$ cat src/rtl/clock_freq_meter.sv
// Frequency meter: counts synchronized rising edges of SIG_IN over a gate of
// CLK_FREQ system-clock cycles (one second) and reports the count in Hz.
module clock_freq_meter #(
  parameter int CNT_W       = 32,
  parameter int SYNC_STAGES = 2
) (
  input  logic             RESET_n,
  input  logic             CLK,
  input  logic [31:0]      CLK_FREQ,
  input  logic             SIG_IN,
  input  logic             START,
  input  logic             CONT,
  output logic [CNT_W-1:0] FREQ_OUT,
  output logic             FREQ_VALID,
  output logic             BUSY,
  output logic             OVERFLOW,
  output logic             CFG_ERR
);

  typedef enum logic [1:0] {IDLE, ARM, GATE, DONE} state_t;

  state_t                 state;
  logic [SYNC_STAGES-1:0] sync_q;
  logic                   sync_out;
  logic                   prev;
  logic                   edge_pulse;
  logic [31:0]            gate_len;
  logic [31:0]            gate_cnt;
  logic [CNT_W-1:0]       edge_cnt;
  logic [CNT_W-1:0]       edge_cnt_nxt;
  logic                   ovf_flag;
  logic                   ovf_nxt;

  assign sync_out   = sync_q[SYNC_STAGES-1];
  assign edge_pulse = sync_out & ~prev;

  // Reset to 0 so a signal already high at reset release counts as one edge.
  always_ff @(posedge CLK or negedge RESET_n) begin
    if (!RESET_n) begin
      sync_q <= '0;
      prev   <= 1'b0;
    end else begin
      sync_q <= {sync_q[SYNC_STAGES-2:0], SIG_IN};
      prev   <= sync_out;
    end
  end

  always_comb begin
    edge_cnt_nxt = edge_cnt;
    ovf_nxt      = ovf_flag;
    if (edge_pulse) begin
      if (&edge_cnt) ovf_nxt = 1'b1;
      else           edge_cnt_nxt = edge_cnt + 1'b1;
    end
  end

  // Results are loaded on the last GATE edge so they are visible during DONE.
  always_ff @(posedge CLK or negedge RESET_n) begin
    if (!RESET_n) begin
      state      <= IDLE;
      gate_len   <= '0;
      gate_cnt   <= '0;
      edge_cnt   <= '0;
      ovf_flag   <= 1'b0;
      FREQ_OUT   <= '0;
      FREQ_VALID <= 1'b0;
      BUSY       <= 1'b0;
      OVERFLOW   <= 1'b0;
      CFG_ERR    <= 1'b0;
    end else begin
      FREQ_VALID <= 1'b0;
      CFG_ERR    <= 1'b0;
      case (state)
        IDLE: begin
          if (START || CONT) begin
            gate_len <= CLK_FREQ;
            if (CLK_FREQ == 32'd0) begin
              CFG_ERR <= 1'b1;
            end else begin
              state <= ARM;
              BUSY  <= 1'b1;
            end
          end
        end
        ARM: begin
          edge_cnt <= '0;
          gate_cnt <= '0;
          ovf_flag <= 1'b0;
          state    <= GATE;
        end
        GATE: begin
          gate_cnt <= gate_cnt + 32'd1;
          edge_cnt <= edge_cnt_nxt;
          ovf_flag <= ovf_nxt;
          if (gate_cnt == gate_len - 32'd1) begin
            FREQ_OUT   <= edge_cnt_nxt;
            OVERFLOW   <= ovf_nxt;
            FREQ_VALID <= 1'b1;
            state      <= DONE;
          end
        end
        DONE: begin
          if (CONT) begin
            gate_len <= CLK_FREQ;
            if (CLK_FREQ == 32'd0) begin
              CFG_ERR <= 1'b1;
              BUSY    <= 1'b0;
              state   <= IDLE;
            end else begin
              state <= ARM;
            end
          end else begin
            BUSY  <= 1'b0;
            state <= IDLE;
          end
        end
        default: begin
          BUSY  <= 1'b0;
          state <= IDLE;
        end
      endcase
    end
  end

endmodule

$ cat config.mk
export PLATFORM = asap7
export DESIGN_NAME = clock_freq_meter
export DESIGN_NICKNAME = d
export VERILOG_FILES = /design/src/rtl/clock_freq_meter.sv
export SDC_FILE = /design/constraint.sdc
export NUM_CORES = 1
export LEC_CHECK = 0
export BUFFER_PORTS_ARGS = -buffer_cell BUFx3_ASAP7_75t_R
export CAP_MARGIN = 20
export CELL_PAD_IN_SITES_DETAIL_PLACEMENT = 0
export CELL_PAD_IN_SITES_GLOBAL_PLACEMENT = 1
export CORE_MARGIN = 2.5
export CORE_UTILIZATION = 49
export CORNER = BC
export DETAILED_ROUTE_END_ITERATION = 8
export PLACE_DENSITY = 0.85
export SKIP_CTS_REPAIR_TIMING = 1
export SLEW_MARGIN = 15
export SYNTH_ARGS = -nofsm -noshare
export SYNTH_HDL_FRONTEND = slang
export SYNTH_SLANG_ARGS = --single-unit
export TNS_END_PERCENT = 5
$ cat constraint.sdc
# times in ps, capacitances in fF
create_clock -name CLK -period 445 [get_ports CLK]
set_clock_uncertainty 20 [all_clocks]
set_input_delay 66.75 -clock CLK [delete_from_list [all_inputs] [get_ports CLK]]
set_output_delay 66.75 -clock CLK [all_outputs]
set_load 1 [all_outputs]
Yosys cells after proc, flatten, opt, wreduce, memory -nomap -nowiden:

Index checks and enable logic that the tools add are counted.
Widths: inputs -> output; s select.

* add/subtract/negate cells: 3
* equality and inequality tests: 9
* multiplexer cells: 27
* bitwise gates (word level): 2
* reduce and logical (&&, ||, !) cells: 10

Operators with widths (number)
* $pmux 32 s2: 3
* $mux 32: 4
* $add 32x1->32 const B: 2
* $eq 32x32->1: 1
* $logic_not 32->1: 1
* $reduce_and 32->1: 1
* $sub 32x1->32 const B: 1
* $mux 1: 12
* $mux 2: 4
* $ne 2x2->1 const B: 4
* $pmux 2 s4: 1
* $pmux 1 s2: 3
* $reduce_and 3->1: 2
* $eq 2x2->1 const B: 2
* $reduce_and 4->1: 1
* $reduce_bool 2->1: 2
* $ne 3x3->1 const B: 1
* $eq 2x1->1 const B: 1
* $logic_not 2->1: 1
* $reduce_and 2->1: 1
* $and 1x1->1: 1
* $logic_or 1x1->1: 1
* $not 1->1: 1

* bits in registers: 138
* bits of input ports: 37
* output and inout bits: 36
* logic and storage cells: 63

Logic depth before layout (Yosys ltp):

Gate-level depths: netlist (run 1).

* depth in word-level cells: 4
* depth in mapped cells: 12
* gate-level depth less buffers: 8

Worst setup path before layout (run 1):

No wires, ideal clock.

* path kind: register to register
* start: register gate_len[1]
* end: register FREQ_OUT[11]
* library setup time: 14.7 ps
* data arrival time: 318.2 ps
* required time: 410.3 ps
* setup slack: 92.1 ps
* cell stages (with the launch flop): 12
* path buffers: 3
* period minus slack after synthesis: 352.9 ps
* path through: DFFASRHQNx1 > AND5x1 > BUFx2 > AND5x1 > XNOR2x2 > AO21x1 > OR5x1 > OR5x1 > BUFx6f > BUFx4f > NAND2x1 > OA21x2

* word-level cells in the longest chain between the ends: 3

Ends and longest elaborated chain
* from (decl): RTL line 27 `logic [31:0] gate_len;`
* from (signal assigned): RTL line 61 `gate_len <= '0;`
* from (signal assigned): RTL line 76 `gate_len <= CLK_FREQ;`
* from (signal assigned): RTL line 104 `gate_len <= CLK_FREQ;`
* $sub 32x1->32: RTL line 95 `if (gate_cnt == gate_len - 32'd1) begin`
* $eq 32x32->1: RTL line 95
* $reduce_and 2->1 (no source line)
* to (signal assigned): RTL line 96 `FREQ_OUT <= edge_cnt_nxt;`
* to (decl): RTL line 13 `output logic [CNT_W-1:0] FREQ_OUT,`

No other way between the ends.
A chain may end at the register's enable or synchronous reset.

Worst setup path after layout (run 1):

* start: register gate_len[1]
* end: register FREQ_OUT[25]

The elaborated chain is that of the path after synthesis.

==> summary.md, run 1 <==
| Metric | Value |
|---|---|
| Status | completed |
| Most common cell on crit path | OR5x1 |
| Slowest-stage cell, CP | AND4x1 |
| Synthesized area per cell | 0.1361 um^2 |
| M4 wire len | 257 um |
| Post-Route WL | 2.687 mm |
| Wl on M2 | 1.069 mm |
| Routability Congestion | 0.5982 |
| Pin slew with the least headroom to its limit | 253.0 ps |
| Num CTS Buffers | 17 |
| Setup WS pre-CTS | 50.05 ps |
| Starting Density | 49.84% |
| DP Wirelength | 1.949 mm |
| Main area contributors after synthesis | DFFASRHQNx1 (41%), XNOR2x2 (7.3%), AO21x1 (7.0%) |
| Worst path max stage delay | 57 ps |
| Overall Power | 1.841 mW |
| Die area | 447.2 um^2 |
| Sequential share of the synthesized area | 40.94% |
| Synthesized flop and latch total | 138 |
| I/O Pins | 73 |
| RSZ-0062 raised after global routing | false |
| Post-synth cell types | 35 |
| Most frequent cells after synthesis | DFFASRHQNx1 (138), INVx1 (120), AO21x1 (102) |
| Async set or reset register ratio after synthesis | 100.0% |
| Cell Chain, Critical Path | AND5x1, AND4x1, NOR2x1, OR5x1, OR5x1, OR5x1, BUFx6f, NAND2x1, OA21x2 |
| Highest metal used | M5 |
| Share of the synthesized area in the top cell type | 40.94% |
| Fin cells | 1,301 |
| Final Cycle Share | 92.29% |
| CORE AREA | 256.3 um^2 |
| Setup crit end kind | flop |
| Initial DRC count | 284 |
| # fillers | 1,441 |
| Layout cell share with drive strength beyond 1 | 27.39% |
| Die X | 21.15 um |
| PwrDens | 12,360 nW/um^2 |
| Layout area overhead | 16.60% |
| Clock net sink count | 138 |
| Via count | 9,219 |
| Post-Synthesis Cells | 939 |
| Count leader, synth | DFFASRHQNx1 |
| Site Rows | 59 |
| Post-route setup slack | 34.33 ps |
| Setup TNS | 0 ps |
| CP Data Arrival Time | 439 ps |
| Warnings, synthesis | 1 |
| PortBufs | 72 |
| Routed Antenna Nets | 0 |
| Placed insts | 1,233 |
| Root buffer cell | BUFx4 |
| Worst min path class | in2reg |
| Ys flop type | DFFASRHQNx1 |
| Crit Path Class | reg2reg |
| Inserted Diodes | 0 |
| GRT Residual Overflow | 0 |
| Final setup fails | 0 |
| DRC | 0 |
| Routed WL per cell | 2.065 um |
| Total iterations of the first detailed-routing run | 4 |
| Max-slew violations | 0 |
| Vias in the first global route | 8,056 |
| Clock period minus worst slack | 410.7 ps |
| Final Hold Viols | 0 |
| Max Clock Freq | 2435 MHz |
| Crit path required time | 473 ps |
| Slew headroom | 20.93% |
| Vias per cell | 7.086 |
| First-pass GRT wire length | 4.182 mm |
| H-tree levels | 4 |
| Post-synth top area cell | DFFASRHQNx1 |
| Worst skew pair latency | 65 ps |
| Max-Cap Viols | 0 |
| Crit path max fanout | 51 |
| Synthesized area | 127.8 um^2 |
| Tot GR Track Use | 7.019% |
| Clock-pin slew on the worst setup and hold paths | 13 ps |
| VDD IR max | 0.004609 V |
| Leak | 79.22 nW |
| Deepest clock path buffer count | 2 |
| Routed wl M3 | 1.331 mm |
| Nets | 1,208 |
| CTS tree | done |
| Hold WS | 5.956 ps |
| Largest net degree at the start of global routing | 95 |
| Startpoint types | flop |
| Die Height | 21.15 um |
| Worst R2R Setup Slack | 34 ps |
[cells in the final DEF (no fill, tap or decap), drive strengths merged, types with 28 or more instances in the layout]
cell / Yosys / layout
BUF: 47 / 143
DFFASRHQN: 138 / 138
TIEHI: 1 / 138
INV: 121 / 130
AO21: 104 / 104
NOR2: 59 / 59
XNOR2: 58 / 58
AND3: 54 / 54
NAND2: 45 / 45
OR3: 45 / 45
OA21: 33 / 33
AND4: 31 / 31
AND2: 28 / 28
OR4: 28 / 28
[registers in the layout, indices dropped and copies added (netlist names)]
signal / flops
FREQ_VALID: 1
CFG_ERR: 1
OVERFLOW: 1
gate_cnt: 32
state: 2
FREQ_OUT: 32
sync_q: 2
edge_cnt: 32
BUSY: 1
prev: 1
ovf_flag: 1
gate_len: 32
[kinds of logic (layout without fill, tap and decap cells)]
kind of cell	Yosys count	count (layout)	share of synthesized area [%]
AOI/OAI and AO/OA	218	218	17.54
xor gates and xnor gates	69	69	8.661
buffers and inverters	168	275	7.292
DFF	138	138	40.94
other	1	138	0.03423
and+or+nand+nor	345	345	25.53
[through the flow]
stage,utilization (%),area [um^2]
floorplan,-,133.8
global placement,54.97,140.9
detailed placement,54.97,140.9
CTS,57.06,146.3
global route,58.12,149.0
finish,58.12,149.0
[worst max-delay path: cells and delay by family (launching register included)]
family	cells	cell delay, ps
flops	1	55
buf+inv	1	22
simple gates	7	248
compound gates	1	18
[layer usage]
metal / GRT usage (%) / vias to the layer above
M1: - / 3566
M2: 16.48 / 5183
M3: 13.89 / 431
M4: 2.617 / 39
M5: 1.165 / 0
M6: 0 / 0
M7: 0 / -
[worst paths after layout]
path / from / endpoint / depth (start not counted)
max in group asynchronous: RESET_n / gate_len[17] / 4
max reg2reg: gate_len[1] / FREQ_OUT[25] / 9
max: gate_len[1] / FREQ_OUT[25] / 9
min reg2reg: sync_q[0] / sync_q[1] / 1
min in group asynchronous: RESET_n / FREQ_OUT[31] / 4
min: CLK_FREQ[22] / gate_len[22] / 3
[power by group]
| group | internal (mW) | total (mW) | leakage [nW] | switching, mW |
|---|---|---|---|---|
| combinational | 0.390 | 0.834 | 60.4 | 0.444 |
| clock | 0.262 | 0.473 | 4.52 | 0.210 |
| sequential | 0.413 | 0.535 | 14.4 | 0.121 |
| total | 1.07 | 1.84 | 79.2 | 0.776 |
[area by class of cell]
class | instances | area, um^2 | area share [%]
multi-input combinational | 632 | 66.11 | 44.37
sequential | 138 | 52.31 | 35.11
timing repair buffer | 123 | 10.40 | 6.978
tie | 138 | 6.036 | 4.052
inverter | 121 | 5.307 | 3.562
clock buffer | 20 | 3.907 | 2.623
tap | 118 | 3.441 | 2.310
clock inverter | 11 | 1.473 | 0.9885
Power figures use the tool's default switching activity.
==> run 2, diff against run 1 <==
--- a/config.mk
+++ b/config.mk
@@ -13,6 +13,7 @@
 export CORE_UTILIZATION = 49
 export CORNER = BC
 export DETAILED_ROUTE_END_ITERATION = 8
+export MAX_ROUTING_LAYER = M5
 export PLACE_DENSITY = 0.85
 export SKIP_CTS_REPAIR_TIMING = 1
 export SLEW_MARGIN = 15
==> run 2 against run 1 <==
Register-to-register slack improved by 6 ps. Combinational power barely moved. First-iteration DRC count fell by 5.6%. Clock power is 3% higher. Sequential share of layout area about the same. Non-clock buffer count down 1. Die area unchanged. Global-route usage up 2.0 points. Final cell count is the same. Worst hold slack lost 3.1 ps. Critical endpoint is now FREQ_OUT[24]. Largest power group unchanged.
==> summary.md, run 2 (synthesis gave the netlist of run 1 again) <==
| Metric | Value |
|---|---|
| Num CTS Buffers | 17 |
| Largest net degree at the start of global routing | 97 |
| Final setup fails | 0 |
| Crit path required time | 473 ps |
| Clock network fraction of design power | 26.2% |
| Tot GR Track Use | 9.014% |
| Register area | 52.31 um^2 |
| Worst skew pair latency | 63 ps |
| Area of the multi-input gates | 66.11 um^2 |
| Max-slew violations | 0 |
| RSZ-0062 raised after global routing | false |
| Root buffer cell | BUFx4 |
| Status | completed |
| Worst R2R Setup Slack | 40 ps |
| DRC | 0 |
| Die X | 21.15 um |
| M3 GRT Util | 13.71% |
| H-tree levels | 4 |
| Vias per cell | 7.104 |
| Clock-pin slew on the worst setup and hold paths | 13 ps |
| Slew headroom | 26.54% |
| Grt peak-use layer | M2 |
| Sequential power share | 28.9% |
| Layout cell share with drive strength beyond 1 | 27.39% |
| Sw Ratio | 41.84% |
| Leak | 79.35 nW |
| Starting Density | 49.84% |
| Startpoint types | flop |
| Gate power share | 44.9% |
| Int Power | 1.078 mW |
| Setup WS pre-CTS | 52.62 ps |
| Routed WL per cell | 2.054 um |
| Crit path max fanout | 51 |
| CORE AREA | 256.3 um^2 |
| GRT Residual Overflow | 0 |
| VDD IR max | 0.004778 V |
| Max-Cap Viols | 0 |
| Die area | 447.2 um^2 |
| First-pass GRT wire length | 4.155 mm |
| Worst min path class | in2async |
| Die Height | 21.15 um |
| DP Wirelength | 1.942 mm |
| PwrDens | 12,440 nW/um^2 |
| Setup crit end kind | flop |
| Initial DRC count | 268 |
| Post-Route WL | 2.672 mm |
| Final Hold Viols | 0 |
| I/O Pins | 73 |
| Final Util | 58.17% |
| Routed Antenna Nets | 0 |
| # fillers | 1,346 |
| Most frequent cells in the layout | DFFASRHQNx1 (138), TIEHIx1 (138), INVx1 (120) |
| Clock net sink count | 138 |
| Max Clock Freq | 2469 MHz |
| CTS tree | done |
| Vias in the first global route | 8,027 |
| Post-route setup slack | 40.00 ps |
| Layout area overhead | 16.71% |
| Routability Congestion | 0.6656 |
| Total iterations of the first detailed-routing run | 4 |
| M2 Use GR | 16.46% |
| Final Cycle Share | 91.01% |
| Inserted Diodes | 0 |
| Crit Path Class | reg2reg |
| Pin slew with the least headroom to its limit | 235.1 ps |
| Deepest clock path buffer count | 2 |
| Setup TNS | 0 ps |
| M4 usage | 2.574% |
| PortBufs | 72 |
| Sw power | 775.9 uW |
| Nets | 1,207 |
| Site Rows | 59 |
| Via count | 9,242 |
| Clock period minus worst slack | 405.0 ps |
| CP Data Arrival Time | 433 ps |
[run 2: final timing paths]
check	from	to	depth (start not counted)
setup / recovery	gate_len[1]	FREQ_OUT[24]	9
hold / removal	RESET_n	FREQ_OUT[31]	3
setup reg to reg	gate_len[1]	FREQ_OUT[24]	9
hold reg to reg	sync_q[0]	sync_q[1]	1
max in group asynchronous	RESET_n	gate_cnt[30]	3
min in group CLK	SIG_IN	sync_q[0]	3
[run 2: cell type report]
class / count / area share, %
sequential: 138 / 35.08
multi-input combinational: 632 / 44.33
tap: 118 / 2.308
tie: 138 / 4.048
timing repair buffer: 122 / 6.923
clock inverter: 10 / 0.9289
inverter: 121 / 3.559
clock buffer: 22 / 2.816
[run 2: layer usage]
metal / up-vias / routed length [um] / share of wire, %
M7: - / 0 / 0
M6: 0 / 0 / 0
M5: 0 / 23 / 0.86
M4: 37 / 234 / 8.8
M3: 431 / 1322 / 49
M2: 5209 / 1091 / 41
M1: 3565 / - / -
[run 2: critical path: stages, from the launching register on]
cell         delay (ps)
DFFASRHQNx1          55
AND5x1               50
AND4x1               57
NOR2x1               18
OR5x1                31
OR5x1                36
OR5x1                36
BUFx6f               25
NAND2x1              18
OA21x2               18
[run 2: power groups by stage]
stage	combinational [mW]	sequential [mW]	clock, mW
2_1_floorplan	0.777	0.498	0
3_3_place_gp	0.821	0.540	0
3_5_place_dp	0.824	0.542	0
4_1_cts	0.826	0.535	0.490
5_1_grt	0.870	0.543	0.506
6_report	0.833	0.535	0.486
[run 2: per-stage QoR]
step	instance area [um^2]	std cells	total power, mW	hold slack [ps]
2_1_floorplan	133.8	1076	1.275	10.83
3_3_place_gp	140.9	1233	1.361	11.07
3_5_place_dp	140.9	1233	1.366	11.32
4_1_cts	146.5	1265	1.851	-25.28
5_1_grt	149.1	1301	1.919	0.3893
6_report	149.1	1301	1.854	2.874
==> run 3, diff against run 2 <==
--- a/config.mk
+++ b/config.mk
@@ -15,6 +15,7 @@
 export DETAILED_ROUTE_END_ITERATION = 8
 export MAX_ROUTING_LAYER = M5
 export PLACE_DENSITY = 0.85
+export REMOVE_ABC_BUFFERS = 1
 export SKIP_CTS_REPAIR_TIMING = 1
 export SLEW_MARGIN = 15
 export SYNTH_ARGS = -nofsm -noshare
==> run 3 against run 2 <==
Die area did not move. Largest cell class unchanged. Highest routed layer unchanged. Critical path type unchanged. The run now ends with setup timing unresolved. Global-route usage hardly changed. Register-to-register slack worse by 42 ps.
==> summary.md, run 3 (synthesis gave the netlist of run 1 again) <==
| Metric | Value |
|---|---|
| Initial DRC count | 251 |
| Max Clock Freq | 2237 MHz |
| Failing checks | setup timing |
| DP Wirelength | 1.926 mm |
| Final Cycle Share | 100.4% |
| Crit path required time | 472 ps |
| Worst setup path startpoint | gate_len[1] |
| Deepest clock path buffer count | 2 |
| PortBufs | 72 |
| Placed inst area | 140.6 um^2 |
| Layout area overhead | 15.86% |
| Die X | 21.15 um |
| Worst min path class | in2async |
| Clock-pin slew on the worst setup and hold paths | 13 ps |
| Post-route setup slack | -1.980 ps |
| Buf/Inv on CP | 1 |
| Hold WS | 3.213 ps |
| Worst path max stage delay | 61 ps |
| CP top delay family | simple AND/OR/NAND/NOR gates |
| Layout cell share with drive strength beyond 1 | 27.08% |
| First-pass GRT wire length | 4.157 mm |
| # fillers | 1,374 |
| Startpoint types | flop |
| Register area | 52.31 um^2 |
| Worst skew pair latency | 63 ps |
| Die Height | 21.15 um |
| Finished Cell Area | 148.0 um^2 |
| Status | complete, but fails checks |
| Leak | 78.71 nW |
| Sequential power share | 29.1% |
| DRC | 0 |
| Sw Ratio | 41.55% |
| PwrDens | 12,350 nW/um^2 |
| H-tree levels | 4 |
| Area of the multi-input gates | 66.11 um^2 |
| Largest net degree at the start of global routing | 67 |
| Inserted Diodes | 0 |
| Clock net sink count | 138 |
| Int Power | 1.068 mW |
| Gate power share | 45.4% |
| Clock network fraction of design power | 25.5% |
| Starting Density | 49.84% |
| I/O Pins | 73 |
| Cell Chain, Critical Path | AND5x1, AND4x1, NOR2x1, OR5x1, OR5x1, OR5x1, BUFx6f, NAND2x1, OA21x2 |
| Sw power | 759.5 uW |
| CORE AREA | 256.3 um^2 |
| Vias per cell | 7.164 |
| Final setup fails | 7 |
| Most common cell on crit path | OR5x1 |
| Clock period minus worst slack | 447.0 ps |
| Via count | 9,285 |
| CTS tree | done |
| Routability Congestion | 0.6216 |
| RSZ-0062 raised after global routing | false |
| Max-Cap Viols | 0 |
| VDD IR max | 0.003884 V |
| Post-Route WL | 2.654 mm |
| Reg2reg start | gate_len[1] |
| Routed WL per cell | 2.048 um |
| Crit path max fanout | 51 |
| Pin slew with the least headroom to its limit | 178.4 ps |
| Max-slew violations | 0 |
| Most frequent cells in the layout | DFFASRHQNx1 (138), TIEHIx1 (138), INVx1 (120) |
| Crit Path Class | reg2reg |
| Die area | 447.2 um^2 |
| Nets | 1,202 |
| GRT Residual Overflow | 0 |
| Slew headroom | 44.25% |
| Root buffer cell | BUFx4 |
| Tot GR Track Use | 9.027% |
| Vias in the first global route | 8,161 |
| Site Rows | 59 |
| Total iterations of the first detailed-routing run | 4 |
| CP Data Arrival Time | 474 ps |
| Slowest-stage cell, CP | AND5x1 |
| Routed Antenna Nets | 0 |
| Num CTS Buffers | 17 |
| Setup crit end kind | flop |
| Final Hold Viols | 0 |
-- run 3: cell types whose count changed in the layout (fill, tap and decap cells not counted) --
cell / change
BUFx3: -4
INVx5: -3
CKINVDCx5p33: -2
INVx3: +2
INVx4: +2
BUFx2: +1
BUFx8: -1
-- run 3: worst reg2reg max path: cells and delay by family, from the launching register on --
family          cells  stage delay [ps]
flops               1               55
buf+inv             1               20
compound gates      1               19
simple gates        7              317
-- run 3: stage by stage --
| stage | setup WS [ps] | instances | utilization [%] | TNS (ps) | power (mW) |
|---|---|---|---|---|---|
| 6_report | -1.980 | 1296 | 57.75 | -6.846 | 1.828 |
| 5_1_grt | 0.7415 | 1296 | 57.75 | 0 | 1.889 |
| 4_1_cts | 33.73 | 1261 | 56.75 | 0 | 1.818 |
| 3_5_place_dp | 36.42 | 1229 | 54.83 | 0 | 1.354 |
| 3_3_place_gp | 39.92 | 1229 | 54.83 | 0 | 1.350 |
| 2_1_floorplan | -83.39 | 1029 | - | -1878 | 1.231 |
-- run 3: path summary, 6_finish.rpt --
check	endpoint	slack, ps	depth (start not counted)
worst min-delay path	FREQ_OUT[8]	3	2
max in group asynchronous	gate_len[4]	310	3
worst max register to register	FREQ_OUT[26]	-2	9
min in group CLK	sync_q[0]	7	3
worst max-delay path	FREQ_OUT[26]	-2	9
worst min register to register	sync_q[1]	12	1
-- run 3: layer usage --
layer / wire (um) / global-route usage [%]
M5: 61 / 1.717
M7: 0 / -
M2: 1027 / 15.73
M3: 1340 / 14.00
M6: 0 / -
M4: 224 / 2.266
-- run 3: power by group through the flow --
stage                     clock (mW)  combinational [mW]  sequential (mW)
after CTS                      0.470               0.816            0.532
final                          0.467               0.830            0.531
after global placement             0               0.812            0.538
after global routing           0.486               0.864            0.539
after floorplan                    0               0.692            0.539
after detailed placement           0               0.815            0.539
-- run 3: area by class of cell --
class / count / area share, %
Tap cell: 118 / 2.324
Clock buffer: 23 / 2.817
Multi-Input combinational cell: 632 / 44.66
Sequential cell: 138 / 35.34
Tie cell: 138 / 4.078
Timing Repair Buffer: 117 / 6.688
Inverter: 121 / 3.585
Clock inverter: 9 / 0.5122
